==> config.mk <==
export PLATFORM = ihp-sg13g2
export DESIGN_NAME = tt_capture
export DESIGN_NICKNAME = d
export VERILOG_FILES = /design/src/rtl/tt_capture_pkg.sv /design/src/rtl/tt_settle_timer.sv /design/src/rtl/tt_capture.sv
export SDC_FILE = /design/constraint.sdc
export NUM_CORES = 1
export LEC_CHECK = 0
export BUFFER_PORTS_ARGS = -buffer_cell sg13g2_buf_2
export CORE_MARGIN = 25
export CORE_UTILIZATION = 55
export DETAILED_ROUTE_END_ITERATION = 16
export HOLD_SLACK_MARGIN = 0.12
export PLACE_DENSITY_LB_ADDON = 0.2
export SLEW_MARGIN = 0
export SYNTH_ARGS = -nofsm -noshare
export SYNTH_HDL_FRONTEND = slang
export SYNTH_SLANG_ARGS = --single-unit
==> constraint.sdc <==
create_clock -name clk -period 10.7 [get_ports clk]
set_input_delay 3.21 -clock clk [delete_from_list [all_inputs] [get_ports clk]]
set_output_delay 3.21 -clock clk [all_outputs]
set_load 0.005 [all_outputs]
==> src/rtl/tt_capture_pkg.sv <==
// Shared constants and FSM state type for the truth-table capture block.
package tt_capture_pkg;

  localparam int N_IN  = 7;
  localparam int TT_W  = 128;
  localparam int CNT_W = 8;

  typedef enum logic [1:0] {
    IDLE   = 2'd0,
    DRIVE  = 2'd1,
    SAMPLE = 2'd2,
    DONE   = 2'd3
  } state_t;

endpackage

==> src/rtl/tt_settle_timer.sv <==
// Settle counter: reloads to SETTLE-1 while load is high, counts down while count is high.
module tt_settle_timer
  import tt_capture_pkg::*;
#(
  parameter int SETTLE = 1
) (
  input  logic clk,
  input  logic rst,
  input  logic load,
  input  logic count,
  output logic expire
);

  localparam logic [CNT_W-1:0] RELOAD = CNT_W'(SETTLE - 1);

  logic [CNT_W-1:0] cnt_reg;

  always_ff @(posedge clk or posedge rst) begin
    if (rst) begin
      cnt_reg <= RELOAD;
    end else if (load) begin
      cnt_reg <= RELOAD;
    end else if (count && (cnt_reg != '0)) begin
      cnt_reg <= cnt_reg - 1'b1;
    end
  end

  // Expires on the last of the SETTLE counting cycles.
  assign expire = count && (cnt_reg == '0);

endmodule

==> src/rtl/tt_capture.sv <==
// Captures the 128-entry truth table of an external 7-input function.
// Optional reference compare of the table against EXPECTED is enabled by TT_CAPTURE_CHECK_EN.
module tt_capture
  import tt_capture_pkg::*;
#(
  parameter int             SETTLE   = 1,
  parameter logic [127:0]   EXPECTED = 128'h0
) (
  input  logic         clk,
  input  logic         rst,
  input  logic         start,
  input  logic         abort,
  output logic         x0,
  output logic         x1,
  output logic         x2,
  output logic         x3,
  output logic         x4,
  output logic         x5,
  output logic         x6,
  input  logic         f_in,
  output logic         busy,
  output logic         done,
  output logic [127:0] tt,
  output logic         tt_valid,
  output logic         match
);

  localparam logic [N_IN-1:0] LAST_IDX = N_IN'(TT_W - 1);

  state_t            state_reg;
  logic [N_IN-1:0]   idx_reg;
  logic [TT_W-1:0]   tt_reg;
  logic              busy_reg;
  logic              done_reg;
  logic              valid_reg;
  logic              expire;
  logic              in_drive;
  logic              abort_hit;

  assign in_drive  = (state_reg == DRIVE);
  assign abort_hit = abort && ((state_reg == DRIVE) || (state_reg == SAMPLE));

  tt_settle_timer #(
    .SETTLE (SETTLE)
  ) u_settle (
    .clk    (clk),
    .rst    (rst),
    .load   (!in_drive),
    .count  (in_drive),
    .expire (expire)
  );

  always_ff @(posedge clk or posedge rst) begin
    if (rst) begin
      state_reg <= IDLE;
      idx_reg   <= '0;
      tt_reg    <= '0;
      busy_reg  <= 1'b0;
      done_reg  <= 1'b0;
      valid_reg <= 1'b0;
    end else begin
      case (state_reg)
        IDLE: begin
          if (start) begin
            idx_reg   <= '0;
            valid_reg <= 1'b0;
            busy_reg  <= 1'b1;
            state_reg <= DRIVE;
          end
        end
        DRIVE: begin
          if (abort) begin
            busy_reg  <= 1'b0;
            state_reg <= IDLE;
          end else if (expire) begin
            state_reg <= SAMPLE;
          end
        end
        SAMPLE: begin
          if (abort) begin
            busy_reg  <= 1'b0;
            state_reg <= IDLE;
          end else begin
            tt_reg[idx_reg] <= f_in;
            if (idx_reg == LAST_IDX) begin
              busy_reg  <= 1'b0;
              done_reg  <= 1'b1;
              valid_reg <= 1'b1;
              state_reg <= DONE;
            end else begin
              idx_reg   <= idx_reg + 1'b1;
              state_reg <= DRIVE;
            end
          end
        end
        DONE: begin
          done_reg  <= 1'b0;
          state_reg <= IDLE;
        end
        default: state_reg <= IDLE;
      endcase
    end
  end

`ifdef TT_CAPTURE_CHECK_EN
  logic match_reg;

  // The last sample lands in bit 127, so compare with it merged in to be ready in DONE.
  always_ff @(posedge clk or posedge rst) begin
    if (rst) begin
      match_reg <= 1'b0;
    end else if ((state_reg == IDLE) && start) begin
      match_reg <= 1'b0;
    end else if (abort_hit) begin
      match_reg <= 1'b0;
    end else if ((state_reg == SAMPLE) && (idx_reg == LAST_IDX)) begin
      match_reg <= ({f_in, tt_reg[TT_W-2:0]} == EXPECTED);
    end
  end

  assign match = match_reg;
`else
  assign match = 1'b0;
`endif

  assign x0       = idx_reg[0];
  assign x1       = idx_reg[1];
  assign x2       = idx_reg[2];
  assign x3       = idx_reg[3];
  assign x4       = idx_reg[4];
  assign x5       = idx_reg[5];
  assign x6       = idx_reg[6];
  assign busy     = busy_reg;
  assign done     = done_reg;
  assign tt       = tt_reg;
  assign tt_valid = valid_reg;

endmodule
## After elaboration in Yosys (flattened, before gate mapping)

Cells that the tools add are included.

- Register bits after elaboration: 148
- Bits of input ports: 5
- Output and inout bits: 139
- Word-level logic and storage cells: 64

- Add/sub/neg operators: 2
- Order comparisons: 2
- Equal/unequal tests: 12
- Multiplexer cells: 25
- Bitwise gates (word level): 1
- Reductions and logical operators: 15

Operators by type and width:

| kind | number |
|---|---|
| $bwmux W128 | 1 |
| $mux W7 | 3 |
| $mux W8 | 2 |
| $pmux W7 S2 | 1 |
| $reduce_and A4 Y1 | 3 |
| $mux W2 | 5 |
| $logic_not A8 Y1 | 1 |
| $lt A7 B8 Y1 const B | 1 |
| $mux W1 | 8 |
| $ne A2 B2 Y1 const B | 4 |
| $pmux W2 S4 | 1 |
| $reduce_bool A8 Y1 | 1 |
| $sub A8 B1 Y8 const B | 1 |
| $add A7 B1 Y7 const B | 1 |
| $demux W1 S7 | 1 |
| $eq A7 B7 Y1 const B | 1 |
| $ge A7 B1 Y1 const B | 1 |
| $eq A2 B2 Y1 const B | 2 |
| $ne A2 B1 Y1 const B | 2 |
| $pmux W1 S2 | 2 |
| $reduce_and A2 Y1 | 2 |
| $reduce_bool A2 Y1 | 2 |
| $logic_and A1 B1 Y1 | 3 |
| $ne A3 B2 Y1 const B | 1 |
| other kinds (7) | 7 |

## Logic depth before layout (Yosys ltp)

Gate-level depths: netlist (run 1).

- Word-level depth: 5
- Depth in mapped cells: 8
- Mapped depth without buffers: 4

## By module

A second synthesis (run 1) with hierarchy kept.

- Cell total of the unflattened synthesis: 569
- Area total of the unflattened synthesis: 12443.0 um^2

Modules (own cells, without submodules):

| module | instances | cells an instance | area each (um^2) | sequential area each (um^2) |
|---|---|---|---|---|
| tt_capture | 1 | 519 | 11606.6 | 6858.4 |
| tt_settle_timer | 1 | 50 | 836.4 | 391.9 |

## Worst setup path after synthesis (run 1)

OpenSTA, ideal clock, no wires.

- Path kind: in2reg
- Start point: in abort
- End point: reg tt_reg[65] (netlist: tt[65])
- Library setup time: 0.122 ns
- Arrival time: 3.892 ns
- Required time: 10.578 ns
- Path slack: 6.685 ns
- Stages on the path: 6
- Path buffers: 2
- Cells stage by stage: nand2b_2 buf_4 or4_1 buf_1 nor2_1 mux2_1

- Cells in the longest elaborated chain, start to end: 2

RTL lines:

| element | RTL line | text |
|---|---|---|
| start: declaration | tt_capture.sv:12 | `input logic abort,` |
| $not A1 Y1 (no source line) | n/a |  |
| $reduce_and A2 Y1 (no source line) | n/a |  |
| end signal: indexed assignment | tt_capture.sv:84 | `tt_reg[idx_reg] <= f_in;` |
| end: declaration | tt_capture.sv:32 | `logic [TT_W-1:0] tt_reg;` |

No other way between the ends.
A chain may end at the register's enable or synchronous reset.

==> results of run 1 <==
-- final cells by class --
| type | instances | share of cell area (%) |
|---|---|---|
| flip-flops and latches | 148 | 47.89 |
| multi-input cells | 375 | 29.93 |
| repair buffers | 204 | 11.48 |
| clock buffers | 49 | 9.935 |
| clock inverters | 12 | 0.4314 |
| inverters | 8 | 0.2876 |
| tie cells | 1 | 0.04794 |
-- worst paths after layout --
| path | end | slack, ns |
|---|---|---|
| setup / recovery | tt[8] | 6.22 |
| hold / removal | tt_valid | 0.29 |
| setup reg to reg | tt[81] | 9.20 |
| hold reg to reg | tt_valid | 0.29 |
| max in group clk | tt[77] | 6.42 |
| min in group asynchronous | tt[44] | 3.22 |
-- power groups by stage --
stage / sequential, mW / clock (mW) / combinational [mW]
5_1_grt: 0.760 / 0.668 / 0.0371
2_1_floorplan: 0.769 / 0 / 0.0258
3_5_place_dp: 0.766 / 0 / 0.0335
6_report: 0.760 / 0.639 / 0.0336
3_3_place_gp: 0.766 / 0 / 0.0323
4_1_cts: 0.760 / 0.642 / 0.0339
-- synth_stat cells, types with 2 or more instances --
| cell type | number | area (um2) |
|---|---|---|
| or4_1 | 4 | 58.06 |
| a21oi_1 | 10 | 90.72 |
| and4_1 | 2 | 29.03 |
| nor3_1 | 11 | 99.79 |
| or2_1 | 2 | 18.14 |
| nor4_2 | 3 | 65.32 |
| nand2_2 | 10 | 108.9 |
| nor2b_1 | 8 | 72.58 |
| o21ai_1 | 11 | 99.79 |
| buf_1 | 22 | 159.7 |
| nand2b_1 | 13 | 117.9 |
| nand2b_2 | 2 | 29.03 |
| nand4_1 | 2 | 21.77 |
| buf_8 | 9 | 212.3 |
| nor3_2 | 7 | 114.3 |
| buf_2 | 11 | 99.79 |
| nand3b_1 | 2 | 25.40 |
| dfrbpq_1 | 148 | 7250 |
| nor2_2 | 9 | 97.98 |
| nand3_1 | 4 | 36.29 |
| buf_4 | 11 | 159.7 |
| mux2_1 | 131 | 2377 |
| inv_1 | 8 | 43.55 |
| nand2_1 | 86 | 624.2 |
| and2_1 | 2 | 18.14 |
| nor2_1 | 52 | 377.4 |
-- cell families after synthesis --
logic type	after synthesis	share of synthesized area [%]
other cells	1	0.05802
buf+inv	62	5.759
simple gates	222	15.59
flops	148	57.96
compound gates	22	1.625
mux	131	19.00
-- worst min-delay path, stage by stage (launching register included) --
cell and delay (ns):
dfrbpq_1 0.17, inv_1 0.03, a21oi_1 0.05
-- routing by layer --
| layer | share of wire (%) | global-route usage (%) | routed length (um) | up-vias |
|---|---|---|---|---|
| Metal5 | 0 | 0 | 0 | - |
| Metal4 | 2.4 | 0 | 643 | 0 |
| Metal3 | 46 | 14.20 | 12040 | 68 |
| Metal2 | 52 | 21.29 | 13590 | 2256 |
| Metal1 | - | - | - | 2482 |
-- per-stage QoR --
| stage | worst slack (ns) | utilization [%] | total power, mW | std cells |
|---|---|---|---|---|
| 6_report | 6.221 | 68.35 | 1.433 | 797 |
| 5_1_grt | 6.112 | 68.35 | 1.465 | 797 |
| 4_1_cts | 6.224 | 68.35 | 1.436 | 797 |
| 3_5_place_dp | 5.863 | 61.27 | 0.7996 | 736 |
| 3_3_place_gp | 5.933 | 61.27 | 0.7983 | 736 |
| 2_1_floorplan | 4.759 | - | 0.7952 | 586 |
==> metrics.txt, run 1 <==
Syn Area/Cell=21.35 um2; Layout area overhead=21.03%; data arrival time of the critical path=4.66 ns; predominant post-synthesis flop cell=dfrbpq_1; most common cell after layout, fill and taps aside=dfrbpq_1; design area=15140 um2; worst hold slack=0.2901 ns; Initial Utilization=56.48%; ANT nets after route=0; PortBufs=142; Setup crit start=rst; Diodes inserted=0; Bufs and invs on worst path=7; max-fanout violation count=1; Well Taps=0; DRC Markers=0; Post-Syn Area=12510 um2; area occupied by multi-input gates=4531 um2; max FFs per register=128; die width=200.8 um; crit path kind=in -> async; worst-margin pin slew=0.4843 ns; worst flop-to-flop path startpoint=idx_reg[0]; most frequent cells in the layout=dfrbpq_1 (148), buf_2 (142), mux2_1 (131), nand2_1 (86), buf_1 (62); fin crit share=41.86%; Total Routed Length=26280 um; largest net degree at the start of global routing=17; peak fanout along the critical path=8; Slew Limit Fails=0; CTS buffer count=49; core area=22150 um2; die height=200.8 um; first-pass GRT wire length=39110 um; TritonCTS clock tree=done; Net Sw Frac=15.29%; DRT Pass-1 Iters=4; WL/cell=32.97 um; Net Switching=0.2191 mW; sinks on the clock net=148; Combinational Power Share=2.3%; failing checks=max-fanout violations; total grt overflow=0; Root Buffer=buf_8; FF+latch area=7250 um2; synthesized net count=591; register area share after synthesis=57.96%; initial antenna violation count=0; CP delay by family, top=buffers and inverters; Fillers=991; P_leak=552.9 nW; final setup violation count=0; Clock Latency Late Sink=0.36 ns; IO Pins=144; RSZ-0062 raised after global routing=no; Worst R2R Path Depth=5; CTS Hold Bufs=0; Synth Instances=586; critical path, cell by cell=buf_2 -> inv_1 -> buf_1 -> buf_1 -> buf_1 -> buf_1 -> buf_1; stages on the worst setup path=7; # H-tree levels=5; Netlist cell types=32; final number of hold-violating endpoints=0; max-cap check violation count=0; Site Rows=39; clk slew on worst S/H paths=0.03 ns; worst vdd ir=2.215 mV; number of DRC markers in iteration 0=354; worst hold path depth=2; Setup TNS Final=0 ns; cell mode on critical path=buf_1; CP max-delay cell=buf_1; Pint=1.213 mW; post_cts resized=0; Hold Path Class=reg -> reg; Relative slew margins=80.69%; CP endpoint kind=asynchronous set/reset pin; status=complete, but fails checks; number of vias in the routed layout=4806; deepest clock path buffer count=3; vias per cell=6.030; flops & latches, synth=148; Placer Congestion=0.5405; CP startpoint kind=primary input; Post-CTS Setup Inserts=0; share of layout cells above drive strength 1=27.98%; pwr dens=94.66 nW/um2; placed instance area=13570 um2; sequential power share=53.0%; vias in the first global route=5161; Fmax=223.3 MHz; clock skew=0.006472 ns; total track usage=8.684%; Yosys warning count=1; max incr delay on CP=0.25 ns; DPL Wire Length=19810 um; min Tclk post-route=4.479 ns; Worst Path Required=10.88 ns; DIE AREA=40320 um2; min-delay src=tt_valid; clock network power share=44.6%; nets=792
No activity file was read; power rests on OpenSTA's default activity.
==> inputs of run 2 (changes only) <==
==> constraint.sdc (replaced) <==
create_clock -name clk -period 4.39 [get_ports clk]
set_input_delay 1.317 -clock clk [delete_from_list [all_inputs] [get_ports clk]]
set_output_delay 1.317 -clock clk [all_outputs]
set_load 0.005 [all_outputs]
==> metrics.txt, run 2 (synthesized netlist as in run 1, its figures left out) <==
status=complete, but fails checks; failing checks=max-fanout violations; sinks on the clock net=148 (unchanged); Hold Path Class=reg -> reg; max-cap check violation count=0 (unchanged); area occupied by multi-input gates=4531 um2 (unchanged); number of DRC markers in iteration 0=251 (-29%); Total Routed Length=26170 um (-0.40%); FF+latch area=7250 um2 (unchanged); Initial Utilization=56.48% (unchanged); Layout area overhead=20.93% (about the same); max-fanout violation count=1 (unchanged); end of the worst register-to-register path=tt[109]; WL/cell=32.92 um (-0.15%); Placer Congestion=0.5387 (-0.33%); Worst R2R Setup Slack=2.71 ns (-6.49 ns); Worst Path Required=4.65 ns (-6.23 ns); worst flop-to-flop path startpoint=state_reg[1]; Well Taps=0 (unchanged); Fillers=974 (-1.7%); most frequent cells in the layout=dfrbpq_1 (148), buf_2 (143), mux2_1 (131), nand2_1 (86), buf_1 (59); total grt overflow=0 (unchanged); Max Used Layer=Metal4; Diodes inserted=0 (unchanged); final setup violation count=0 (unchanged); Fmax=403.1 MHz; die height=200.8 um (unchanged); WL Metal4=492 um (-23%); final number of hold-violating endpoints=0 (unchanged); TritonCTS clock tree=done; placed instance area=13560 um2 (about the same); clock skew=0.01014 ns (+0.003670 ns); data arrival time of the critical path=2.74 ns (-1.92 ns); share of layout cells above drive strength 1=28.18% (+0.20 points); Site Rows=39 (unchanged); total track usage=8.652% (-0.032 points); ANT nets after route=0 (unchanged); WL Metal3=12160 um (+0.92%); most common cell after layout, fill and taps aside=dfrbpq_1; min-delay src=done; Worst R2R Path Depth=7 (+2); worst-margin pin slew=0.4840 ns (-0.0002997 ns); worst vdd ir=4.396 mV (+98%); post_cts resized=0 (unchanged); IO Pins=144 (unchanged); Relative slew margins=80.70% (about the same); Slew Limit Fails=0 (unchanged); die width=200.8 um (unchanged); DRT Pass-1 Iters=4 (unchanged); max FFs per register=128 (unchanged); DIE AREA=40320 um2 (unchanged); pwr dens=231.1 nW/um2 (+140%); RSZ-0062 raised after global routing=no; clk slew on worst S/H paths=0.03 ns (about the same); min Tclk post-route=2.481 ns; vias per cell=6.108 (+1.3%); largest net degree at the start of global routing=17 (unchanged); deepest clock path buffer count=3 (unchanged); Setup TNS Final=0 ns (unchanged); CP startpoint kind=primary input; Hold EP=done; # H-tree levels=5 (unchanged); peak fanout along the critical path=8 (unchanged); nets=790 (-0.25%); Clock Latency Late Sink=0.37 ns (about the same); DRC Markers=0 (unchanged); core area=22150 um2 (unchanged); vias in the first global route=5253 (+1.8%); CTS Hold Bufs=0 (unchanged); initial antenna violation count=0 (unchanged); design area=15130 um2 (about the same); Post-CTS Setup Inserts=0 (unchanged); Root Buffer=buf_8; DPL Wire Length=19950 um (+0.71%); crit path kind=in -> reg; first-pass GRT wire length=38950 um (-0.40%); number of vias in the routed layout=4856 (+1.0%); fin crit share=56.51%; wire length on Metal2=13520 um (-0.47%); CP endpoint kind=register; worst hold path depth=2 (unchanged); PortBufs=142 (unchanged); Power Total=3.495 mW (+140%); CTS buffer count=49 (unchanged); P_leak=555.1 nW (+0.40%)
[run 2: changes by cell type in the layout (fill, tap and decap cells not counted)]
cell   previous run  this run
buf_2           142       143
buf_1            62        59
[run 2: area by class of cell]
cell class | count | share of cell area (%)
Multi-Input combinational cell | 375 | 29.95
Inverter | 8 | 0.2879
Tie cell | 1 | 0.04798
Timing Repair Buffer | 202 | 11.41
Sequential cell | 148 | 47.93
Clock buffer | 49 | 9.944
Clock inverter | 12 | 0.4318
[run 2: power by group]
group          internal (mW)  switching (mW)
combinational         0.0265          0.0543
clock                   1.09           0.473
sequential              1.84         0.00885
[run 2: critical path, stage by stage]
cell and delay, ns:
buf_2 0.07, nand2b_2 0.13, buf_1 0.16, buf_1 0.19, nor3_2 0.32, buf_1 0.26
nand2_1 0.12, mux2_1 0.16
[run 2: worst max path at each step]
stage,end,start,cells past startpoint,slack (ns)
2_1_floorplan,busy,rst,1,0.34
5_1_grt,tt[100],abort,8,1.90
3_3_place_gp,tt[100],abort,8,1.64
4_1_cts,tt[109],abort,8,1.97
3_5_place_dp,tt[109],abort,8,1.59
6_report,tt[109],abort,8,1.91
[run 2: routing by layer]
metal   global-route usage (%)  up-vias
Metal5                       0        -
Metal4                       0        0
Metal3                   14.28       75
Metal1                       -     2481
Metal2                   21.03     2300
[run 2: stage by stage]
stage | utilization, % | setup WS [ns] | hold WS [ns] | cells
final | 68.30 | 1.909 | 0.2898 | 795
after global routing | 68.30 | 1.900 | 0.3225 | 795
after CTS | 68.30 | 1.968 | 0.2986 | 795
after detailed placement | 61.21 | 1.590 | 0.2843 | 734
after global placement | 61.21 | 1.643 | 0.2774 | 734
after floorplan | - | 0.3424 | 0.2689 | 586
==> inputs of run 3 (changes only) <==
==> constraint.sdc (replaced) <==
create_clock -name clk -period 2.42 [get_ports clk]
set_input_delay 0.726 -clock clk [delete_from_list [all_inputs] [get_ports clk]]
set_output_delay 0.726 -clock clk [all_outputs]
set_load 0.005 [all_outputs]
==> metrics.txt, run 3 (synthesized netlist as in run 1, its figures left out) <==
status=complete, but fails checks; failing checks=max-fanout violations; Relative slew margins=82.25% (+1.5 points); nets=799 (+1.1%); Total Routed Length=26370 um (+0.76%); Post-CTS Setup Inserts=0 (unchanged); IO Pins=144 (unchanged); core area=22150 um2 (unchanged); Setup crit start=abort; worst vdd ir=8.440 mV (+92%); first-pass GRT wire length=39040 um (+0.22%); CP max-delay cell=nor3_2; Site Rows=39 (unchanged); Setup TNS Final=0 ns (unchanged); clock network power share=44.5% (-0.2 points); Hold Path Class=reg -> reg; PortBufs=142 (unchanged); CTS buffer count=49 (unchanged); total grt overflow=0 (unchanged); Diodes inserted=0 (unchanged); Worst Path Required=2.67 ns (-1.98 ns); worst-margin pin slew=0.4451 ns (-0.03882 ns); Combinational Power Share=2.4% (about the same); worst flop-to-flop path startpoint=idx_reg[0]; share of layout cells above drive strength 1=28.73% (+0.56 points); P_leak=544.4 nW (-1.9%); crit path kind=in -> reg; Worst R2R Path Depth=5 (-2); Worst R2R Setup Slack=0.85 ns (-1.86 ns); Non-Filler Instances=804 (+1.1%); deepest clock path buffer count=3 (unchanged); Net Switching=0.9651 mW (+80%); TritonCTS clock tree=done; most common cell after layout, fill and taps aside=buf_2; initial antenna violation count=0 (unchanged); WL/cell=32.80 um (-0.36%); Layout area overhead=21.56%; number of DRC markers in iteration 0=272 (+8.4%); sinks on the clock net=148 (unchanged); Pint=5.370 mW (+82%); cell mode on critical path=buf_1; max incr delay on CP=0.30 ns (-0.02 ns); Net Sw Frac=15.23% (-0.12 points); Clock Latency Late Sink=0.38 ns (about the same); CTS Hold Bufs=0 (unchanged); max-fanout violation count=1 (unchanged); CP endpoint kind=register; RSZ-0062 raised after global routing=no; CP startpoint kind=primary input; end of the worst register-to-register path=tt[97]; DIE AREA=40320 um2 (unchanged); CP Capture Point=tt[117]; stages on the worst setup path=7 (-1); final setup violation count=0 (unchanged); max FFs per register=128 (unchanged); Root Buffer=buf_8; pwr dens=416.7 nW/um2 (+80%); DRC Markers=0 (unchanged); Bufs and invs on worst path=3 (-1); number of vias in the routed layout=4813 (-0.89%); Well Taps=0 (unchanged); final number of hold-violating endpoints=0 (unchanged); Slew Limit Fails=0 (unchanged); Fmax=598.7 MHz; critical path, cell by cell=buf_2 -> nand2b_2 -> buf_1 -> nor3_2 -> buf_1 -> nand2_1 -> mux2_1; die height=200.8 um (unchanged); vias per cell=5.986 (-2.0%); Post-Place Cells=743 (+1.2%); clk slew on worst S/H paths=0.02 ns (about the same); Initial Utilization=56.48% (unchanged); post_cts resized=0 (unchanged); die width=200.8 um (unchanged); total track usage=8.699% (+0.046 points); sequential power share=53.0% (about the same); data arrival time of the critical path=1.92 ns (-0.82 ns); most frequent cells in the layout=buf_2 (149), dfrbpq_1 (148), mux2_1 (131), nand2_1 (86), buf_1 (62); peak fanout along the critical path=8 (unchanged); DPL Wire Length=20270 um (+1.6%); # H-tree levels=5 (unchanged); ANT nets after route=0 (unchanged); CP delay by family, top=simple AND/OR/NAND/NOR gates; DRT Pass-1 Iters=4 (unchanged); clock skew=0.01301 ns (+0.002865 ns); fin crit share=69.02%; vias in the first global route=5181 (-1.4%); Placer Congestion=0.5458 (+1.3%); max-cap check violation count=0 (unchanged); min Tclk post-route=1.670 ns; Fillers=1004 (+3.1%); largest net degree at the start of global routing=17 (unchanged)
==> run 3: layer usage <==
layer / share of wire [%] / routed length, um / track usage (%) / up-vias
Metal5: 0 / 0 / 0 / -
Metal4: 1.5 / 386 / 0.2217 / 0
Metal3: 45 / 11920 / 13.86 / 51
Metal2: 53 / 14070 / 21.56 / 2263
Metal1: - / - / - / 2499
==> run 3: power groups by stage <==
stage | registers, mW | clock network [mW] | logic [mW]
3_5_place_dp | 3.39 | 0 | 0.155
3_3_place_gp | 3.39 | 0 | 0.151
6_report | 3.36 | 2.82 | 0.154
5_1_grt | 3.36 | 2.96 | 0.171
4_1_cts | 3.36 | 2.84 | 0.156
2_1_floorplan | 3.39 | 0 | 0.114
==> run 3: worst min path at each step <==
stage | from | to | slack, ns | depth (start not counted)
final | done | done | 0.29 | 2
after global routing | done | done | 0.32 | 2
after CTS | done | done | 0.30 | 2
after detailed placement | done | done | 0.28 | 2
after global placement | done | done | 0.27 | 2
after floorplan | done | done | 0.27 | 2
==> run 3: worst reg2reg max path: cells and delay by family (launching register included) <==
family                 cells  stage delay, ns
AND/OR/NAND/NOR            3            0.81
flip-flops                 1            0.25
buffers and inverters      1            0.25
multiplexers               1            0.16
==> run 3: stage by stage <==
step           total power [mW]  util, %  worst slack [ns]  hold WS [ns]  instance area (um2)
2_1_floorplan             3.502        -            0.1986        0.2689                12510
3_3_place_gp              3.537    61.56            0.4078        0.2748                13640
3_5_place_dp              3.542    61.56            0.3964        0.2819                13640
4_1_cts                   6.356    68.65            0.7880        0.2953                15200
5_1_grt                   6.494    68.65            0.6905        0.3190                15200
6_report                  6.335    68.65            0.7498        0.2948                15200
==> run 3: cell type report <==
type                    instances  area, um2  share of cell area (%)
multi-input cells             375       4531                   29.80
tie cells                       1      7.258                 0.04773
inverters                       8      45.36                  0.2983
flip-flops and latches        148       7250                   47.68
clock inverters                12      65.32                  0.4296
clock buffers                  49       1504                   9.893
repair buffers                211       1802                   11.85
